`src/rtl/mfi_check_sequencer_if.sv`:
```
// MFI retirement inputs and sequencer status outputs shared between the core-side
// harness (master) and the check sequencer (slave).
interface mfi_check_sequencer_if #(
  parameter int unsigned ORDER_W = 64,
  parameter int unsigned CNT_W   = 16
);
  logic               mfi_valid;
  logic [ORDER_W-1:0] mfi_order;
  logic               core_reset;
  logic               check;
  logic               done;
  logic               timeout;
  logic               order_error;
  logic [CNT_W-1:0]   cycle_cnt;
  logic [CNT_W-1:0]   retire_cnt;

  modport master (
    output mfi_valid, mfi_order,
    input  core_reset, check, done, timeout, order_error, cycle_cnt, retire_cnt
  );

  modport slave (
    input  mfi_valid, mfi_order,
    output core_reset, check, done, timeout, order_error, cycle_cnt, retire_cnt
  );
endinterface

```
`src/rtl/mfi_check_sequencer.sv`:
```
// Run sequencer for the MFI checkers: holds the core in reset, counts RUN cycles and
// retirements, fires a one-cycle check strobe, then parks in DONE. Flags order gaps.
module mfi_check_sequencer #(
  parameter int unsigned RESET_CYCLES = 2,
  parameter int unsigned CHECK_CYCLE  = 20,
  parameter int unsigned MIN_RETIRE   = 1,
  parameter int unsigned ORDER_W      = 64,
  parameter int unsigned CNT_W        = 16
) (
  input  logic                 clock,
  input  logic                 reset,
  mfi_check_sequencer_if.slave mfi
);

  typedef enum logic [1:0] {S_RST, S_RUN, S_CHECK, S_DONE} state_e;

  localparam int unsigned      RST_N    = (RESET_CYCLES == 0) ? 1 : RESET_CYCLES;
  localparam logic [31:0]      RST_LAST = 32'(RST_N - 1);
  localparam logic [CNT_W-1:0] CNT_MAX  = '1;
  localparam logic [CNT_W-1:0] CHK_LAST = CNT_W'(CHECK_CYCLE - 1);
  localparam logic [CNT_W:0]   MIN_RET  = (CNT_W + 1)'(MIN_RETIRE);

  state_e             state_q, state_d;
  logic [31:0]        rst_cnt_q, rst_cnt_d;
  logic [CNT_W-1:0]   cycle_cnt_q, cycle_cnt_d;
  logic [CNT_W-1:0]   retire_cnt_q, retire_cnt_d;
  logic [ORDER_W-1:0] last_order_q, last_order_d;
  logic               have_order_q, have_order_d;
  logic               order_err_q, order_err_d;
  logic               timeout_q, timeout_d;
  logic               core_reset_q, core_reset_d;
  logic               check_q, check_d;
  logic               done_q, done_d;
  logic               counting;

  always_comb begin
    state_d      = state_q;
    rst_cnt_d    = rst_cnt_q;
    cycle_cnt_d  = cycle_cnt_q;
    retire_cnt_d = retire_cnt_q;
    last_order_d = last_order_q;
    have_order_d = have_order_q;
    order_err_d  = order_err_q;
    timeout_d    = timeout_q;
    counting     = (state_q == S_RUN) || (state_q == S_CHECK);

    if (counting && mfi.mfi_valid) begin
      if (retire_cnt_q != CNT_MAX) retire_cnt_d = retire_cnt_q + 1'b1;
      if (have_order_q && (mfi.mfi_order != last_order_q + 1'b1)) order_err_d = 1'b1;
      last_order_d = mfi.mfi_order;
      have_order_d = 1'b1;
    end

    case (state_q)
      S_RST: begin
        if (rst_cnt_q == RST_LAST) state_d = S_RUN;
        else rst_cnt_d = rst_cnt_q + 32'd1;
      end
      S_RUN: begin
        if (cycle_cnt_q != CNT_MAX) cycle_cnt_d = cycle_cnt_q + 1'b1;
        // retire_cnt_d already includes this cycle's retirement
        if ((cycle_cnt_q >= CHK_LAST) && ({1'b0, retire_cnt_d} >= MIN_RET)) begin
          state_d = S_CHECK;
        end else if (cycle_cnt_q == CNT_MAX) begin
          state_d   = S_DONE;
          timeout_d = 1'b1;
        end
      end
      S_CHECK: state_d = S_DONE;
      default: state_d = S_DONE;
    endcase

    core_reset_d = (state_d == S_RST);
    check_d      = (state_d == S_CHECK);
    done_d       = (state_d == S_DONE);
  end

  always_ff @(posedge clock) begin
    if (reset) begin
      state_q      <= S_RST;
      rst_cnt_q    <= '0;
      cycle_cnt_q  <= '0;
      retire_cnt_q <= '0;
      last_order_q <= '0;
      have_order_q <= 1'b0;
      order_err_q  <= 1'b0;
      timeout_q    <= 1'b0;
      core_reset_q <= 1'b1;
      check_q      <= 1'b0;
      done_q       <= 1'b0;
    end else begin
      state_q      <= state_d;
      rst_cnt_q    <= rst_cnt_d;
      cycle_cnt_q  <= cycle_cnt_d;
      retire_cnt_q <= retire_cnt_d;
      last_order_q <= last_order_d;
      have_order_q <= have_order_d;
      order_err_q  <= order_err_d;
      timeout_q    <= timeout_d;
      core_reset_q <= core_reset_d;
      check_q      <= check_d;
      done_q       <= done_d;
    end
  end

  assign mfi.core_reset  = core_reset_q;
  assign mfi.check       = check_q;
  assign mfi.done        = done_q;
  assign mfi.timeout     = timeout_q;
  assign mfi.order_error = order_err_q;
  assign mfi.cycle_cnt   = cycle_cnt_q;
  assign mfi.retire_cnt  = retire_cnt_q;

endmodule

```
`src/flat_wrapper.sv`:
```
// flat-port wrapper written by rule: the top's interface ports become plain ports
module mfi_check_sequencer_flat 
#(
  parameter int unsigned RESET_CYCLES = 2,
  parameter int unsigned CHECK_CYCLE  = 20,
  parameter int unsigned MIN_RETIRE   = 1,
  parameter int unsigned ORDER_W      = 64,
  parameter int unsigned CNT_W        = 16
)
  (clock, reset, mfi_mfi_valid, mfi_mfi_order, mfi_core_reset, mfi_check, mfi_done, mfi_timeout, mfi_order_error, mfi_cycle_cnt, mfi_retire_cnt);
  mfi_check_sequencer_if #(.ORDER_W(ORDER_W), .CNT_W(CNT_W)) mfi_i ();
  input  logic clock;
  input  logic reset;
  input wire logic [$bits(mfi_i.mfi_valid)-1:0] mfi_mfi_valid;
  input wire logic [$bits(mfi_i.mfi_order)-1:0] mfi_mfi_order;
  output wire logic [$bits(mfi_i.core_reset)-1:0] mfi_core_reset;
  output wire logic [$bits(mfi_i.check)-1:0] mfi_check;
  output wire logic [$bits(mfi_i.done)-1:0] mfi_done;
  output wire logic [$bits(mfi_i.timeout)-1:0] mfi_timeout;
  output wire logic [$bits(mfi_i.order_error)-1:0] mfi_order_error;
  output wire logic [$bits(mfi_i.cycle_cnt)-1:0] mfi_cycle_cnt;
  output wire logic [$bits(mfi_i.retire_cnt)-1:0] mfi_retire_cnt;
  assign mfi_i.mfi_valid = mfi_mfi_valid;
  assign mfi_i.mfi_order = mfi_mfi_order;
  assign mfi_core_reset = mfi_i.core_reset;
  assign mfi_check = mfi_i.check;
  assign mfi_done = mfi_i.done;
  assign mfi_timeout = mfi_i.timeout;
  assign mfi_order_error = mfi_i.order_error;
  assign mfi_cycle_cnt = mfi_i.cycle_cnt;
  assign mfi_retire_cnt = mfi_i.retire_cnt;
  mfi_check_sequencer #(.RESET_CYCLES(RESET_CYCLES), .CHECK_CYCLE(CHECK_CYCLE), .MIN_RETIRE(MIN_RETIRE), .ORDER_W(ORDER_W), .CNT_W(CNT_W)) u_core (.clock(clock), .reset(reset), .mfi(mfi_i));
endmodule
```
`config.mk`:
```
export PLATFORM = ihp-sg13g2
export DESIGN_NAME = mfi_check_sequencer_flat
export DESIGN_NICKNAME = d
export VERILOG_FILES = /design/src/rtl/mfi_check_sequencer_if.sv /design/src/rtl/mfi_check_sequencer.sv /design/src/flat_wrapper.sv
export SDC_FILE = /design/constraint.sdc
export NUM_CORES = 1
export LEC_CHECK = 0
export BUFFER_PORTS_ARGS = -buffer_cell sg13g2_buf_4
export CAP_MARGIN = 0
export CORE_AREA = 18 18 229 232
export DETAILED_ROUTE_END_ITERATION = 8
export DIE_AREA = 0 0 247 250
export SKIP_CTS_REPAIR_TIMING = 1
export SLEW_MARGIN = 20
export SYNTH_ARGS = -nofsm -noshare
export SYNTH_HDL_FRONTEND = slang
export SYNTH_SLANG_ARGS = --single-unit
```
`constraint.sdc`:
```
create_clock -name clock -period 2.1 [get_ports clock]
set_clock_uncertainty 0.2 [all_clocks]
set_input_delay 0.105 -clock clock [delete_from_list [all_inputs] [get_ports clock]]
set_output_delay 0.105 -clock clock [all_outputs]
set_load 0.03 [all_outputs]
```
# == Yosys cells after proc, flatten, opt, wreduce, memory -nomap -nowiden ==
# Index checks and enable logic that the tools add are counted.
# totals
reg_bits,136
latchBits,0
ram_bits,0
rom_bits,0
elab_cells,44
mem_count,0
# classes
n_addsub,4
n_mul,0
div_mod_pow,0
magnitude_cmp,2
n_eq_ne,9
shifts,0
mux,6
bitwise,2
n_reduce_logical,10
# op_table
op,n
$add A64 B1 Y64 const B,1
$ne A64 B64 Y1,1
$add A16 B1 Y16 const B,2
$add A32 B1 Y32 const B,1
$eq A32 B1 Y1 const B,1
$mux W16,2
$ne A16 B16 Y1 const B,2
$eq A16 B16 Y1 const B,1
$ge A16 B1 Y1 const B,1
$ge A16 B5 Y1 const B,1
$eq A2 B2 Y1 const B,3
$mux W2,3
$reduce_and A2 Y1,3
$logic_not A2 Y1,2
$pmux W2 S2,1
$logic_and A1 B1 Y1,3
$reduce_and A3 Y1,1
$eq A2 B1 Y1 const B,1
$not A1 Y1,2
$logic_or A1 B1 Y1,1

# == Logic depth before layout (Yosys ltp) ==
# logic_depth
depth_word,9
depth_mapped,11

# == Least setup slack after synthesis ==
# No wires, ideal clock.
# synth_timing
path_type,reg2reg
start,register u_core.last_order_q[16]
end,register u_core.order_err_q (netlist: u_core.mfi.order_error)
setup_time_ns,0.126
arrival_ns,1.537
slack_ns,0.238
stages_incl_launch_ff,11
path_buffers,2
synth_period_minus_slack_ns,1.862
path_cell_list,dfrbpq_1 buf_16 nand3_1 or4_1 buf_2 nor4_2 xnor2_1 a22oi_1 or4_1 nor4_2 a21oi_2
# synth_between
elab_chain_len,4
# synth_lines
element,line_no,source
start: declaration,mfi_check_sequencer.sv:27,"logic [ORDER_W-1:0] last_order_q, last_order_d;"
start signal: assignment,mfi_check_sequencer.sv:96,last_order_q <= last_order_d;
$add A64 B1 Y64,mfi_check_sequencer.sv:49,if (have_order_q && (mfi.mfi_order != last_order_q + 1'b1)) order_err_d = 1'b1;
$ne A64 B64 Y1,mfi_check_sequencer.sv:49,
$logic_and A1 B1 Y1,mfi_check_sequencer.sv:49,
$reduce_and A2 Y1 (no line),--,
end signal: assignment,mfi_check_sequencer.sv:98,order_err_q <= order_err_d;
end: declaration,mfi_check_sequencer.sv:29,"logic order_err_q, order_err_d;"
# Every way passes these cells.
# A chain may end at the register's enable or synchronous reset.

# == Final worst setup path ==
# layout_timing
start,register u_core.last_order_q[27]
end,register u_core.order_err_q (netlist: u_core.mfi.order_error)
# The elaborated chain is that of the path after synthesis.

==> metrics.md <==
| Metric | Value |
|---|---|
| Run status | finished, violations left |
| Failing checks | fanout limit |
| Worst Setup SP | u_core.last_order_q[27] |
| Clock root buffer | buf_8 |
| Crit path required time | 2140 ps |
| Reg2reg end | u_core.mfi.order_error |
| CORE AREA | 44610 µm² |
| CTS Buffer Depth | 3 |
| Setup violators final | 0 |
| Most frequent cells in the layout | nand2_1 (176), tiehi (136), dfrbpq_1 (134), buf_4 (105), nor2_1 (91) |
| Post-route clock period utilization | 0.9548 |
| H-tree depth | 5 |
| Hpwl dp | 25880 µm |
| Fillcell total | 2672 |
| Wire length on Metal4 | 1053 µm |
| Area share of the largest cell type after synthesis | 0.4113 |
| Via density | 5.671 |
| Non-Filler Instances | 1475 |
| Initial antenna violation count | 0 |
| Global-route wire length before repair | 52300 µm |
| Max-fanout violation count | 1 |
| Initial Util | 0.3632 |
| Share of layout cells above drive strength 1 | 0.1295 |
| Dpl cells | 1330 |
| Final min period | 2005 ps |
| CTS Buf Count | 49 |
| WL Metal2 | 18700 µm |
| Synth unique cells | 36 |
| Rows | 56 |
| #FFs+latches synth | 136 |
| Final ANT Viol Nets | 0 |
| # port buffers | 103 |
| Reg2Reg Depth | 12 |
| DRC Markers | 0 |
| Max layer used | Metal5 |
| Rel. slew slack | 0.8763 |
| Initial DRC count | 453 |
| X dimension of the die | 247 µm |
| Sequential share of the synthesized area | 0.4113 |
| Worst vdd rail ir drop | 9.842 mV |
| Total gr overflow | 0 |
| R2R setup slack | 90 ps |
| Chip Height | 250 µm |
| Metal3 WL | 14040 µm |
| Clock transition at path regs | 30 ps |
| Wire length per cell | 22.91 µm |
| DRT Pass-1 Iters | 5 |
| Clk sinks | 136 |
| Most common cell after layout, fill and taps aside | nand2_1 |
| Largest net degree at the start of global routing | 17 |
| Warnings, synthesis | 1 |
| N_taps | 0 |
| Final wirelength | 33800 µm |
| Yosys top cell by area | dfrbpq_1 |
| CP Launch Type | flip-flop |
| Post-DP Area | 18460 µm² |
| P_leak | 1575 nW |
| Final WS setup | 94.87 ps |
| Via count | 8364 |
| Total track usage | 0.07104 |
| Max Cap Viol | 0 |
| Max-slew violations | 0 |
| Mapped Cells | 1093 |
| Primary FF master, synth | dfrbpq_1 |
| Final Hold Viols | 0 |
| Hold Crit Class | flip-flop to flip-flop |
| Worst setup endpoint | u_core.mfi.order_error |
| Avg Inst Size Synth | 14.82 µm² |
| Cells along the critical path | buf_1 > nand3_1 > nor4_2 > buf_2 > buf_1 > nand4_1 > buf_2 > or3_1 > a22oi_1 > nand3_1 > nor4_2 > a21oi_2 |
| PwrDens | 376.9 nW/µm² |
| Type of the worst setup path | flip-flop to flip-flop |
| Actual slew at the worst max-slew pin | 310.1 ps |
| Hold_sp | u_core.mfi.timeout |
| CTS tree | built |
| Synth area leaders | dfrbpq_1 (41%), nand2_1 (7.9%), xnor2_1 (5.7%), a21oi_1 (5.0%), xor2_1 (4.3%) |
| FMAX | 0.4987 GHz |
| Finished Core Util | 0.4784 |
| Nets | 1536 |
| Placer Congestion | 0.5026 |
| Clk Latency, worst-skew pair | 370 ps |
| CP max-delay cell | dfrbpq_1 |
| Finished Cell Area | 21340 µm² |
| Die area | 61750 µm² |
| RR Startpoint | u_core.last_order_q[27] |
| CP max stage delay | 220 ps |
| Antenna Diode Count | 0 |
| Cell Area, Synth | 16200 µm² |
| Number of global-route vias before repair | 8066 |
| Crit path DAT | 2050 ps |
| Crit path max fanout | 6 |
| Pre-CTS setup slack | -16.60 ps |
| Hold_ws | 94.84 ps |
| Num ports | 104 |
| Setup crit end kind | flip-flop |
| Area Growth Syn to Fin | 31.73% |
[per-layer routing]
layer / vias up / global-route usage
Metal5: - / 0
Metal2: 3693 / 0.1840
Metal4: 2 / 0.0004290
Metal3: 195 / 0.1086
Metal1: 4474 / -
[registers in the layout, summed over array words and instances (netlist names)]
| signal | cells |
|---|---|
| u_core.mfi.done | 1 |
| u_core.have_order_q | 1 |
| u_core.mfi.timeout | 1 |
| u_core.mfi.retire_cnt | 16 |
| u_core.mfi.cycle_cnt | 16 |
| u_core.state_q | 2 |
| u_core.rst_cnt_q | 32 |
| u_core.last_order_q | 64 |
| u_core.mfi.check | 1 |
| u_core.mfi.core_reset | 1 |
| u_core.mfi.order_error | 1 |
[final cells by class]
cell class	instances	area, µm²	share of cell area
repair buffers	272	3371	0.1580
flip-flops and latches	136	6666	0.3124
clock buffers	49	1504	0.07048
inverters	30	163.3	0.007652
multi-input cells	844	8606	0.4032
clock inverters	8	43.55	0.002040
tie cells	136	987.0	0.04625
[power by group]
part,switching (mW),total (mW),internal [mW]
Sequential,0.120,3.87,3.75
Clock,0.972,3.24,2.27
Combinational,0.502,0.935,0.432
[stage by stage]
stage               setup TNS [ps]  total power [mW]
floorplan                        0             4.464
global placement                 0             4.731
detailed placement          -16.60             4.748
CTS                         -17.26             8.020
global route                -3.831             8.347
finish                           0             8.043
[cell usage after synthesis (12+ instances only)]
master	number
nand2_1	177
dfrbpq_1	136
nor2_1	91
a21oi_1	89
xnor2_1	64
buf_1	54
nand4_1	51
nand3_1	48
xor2_1	48
nor3_1	35
o21ai_1	34
inv_1	30
nor4_1	23
nor2b_1	20
nand2b_1	19
nand3b_1	19
and2_1	17
mux2_1	17
buf_2	14
a22oi_1	12
and3_1	12
[worst min path at each step]
stage          cells past startpoint                 endpoint  slack, ps
6_report                           2       u_core.mfi.timeout         90
5_1_grt                            4  u_core.last_order_q[41]         70
4_1_cts                            3  u_core.last_order_q[35]       -310
3_5_place_dp                       3  u_core.last_order_q[35]         90
3_3_place_gp                       3  u_core.last_order_q[28]         80
2_1_floorplan                      2   u_core.last_order_q[0]         10
[cells by family (layout without fill, tap and decap cells)]
group,Yosys count,in the layout,share of synthesized area
and+or+nand+nor,564,564,0.3186
AOI/OAI and AO/OA,150,150,0.08912
DFF,136,136,0.4113
xor gates and xnor gates,112,112,0.1003
buffers and inverters,112,359,0.05992
muxes,18,18,0.02027
other,1,136,0.0004480
[worst max-delay path: cells and delay by family (launching register included)]
kind | cells | cell delay [ps]
buf+inv | 4 | 470
simple gates | 6 | 840
flops | 1 | 220
compound gates | 2 | 160
Power figures use the tool's default switching activity.
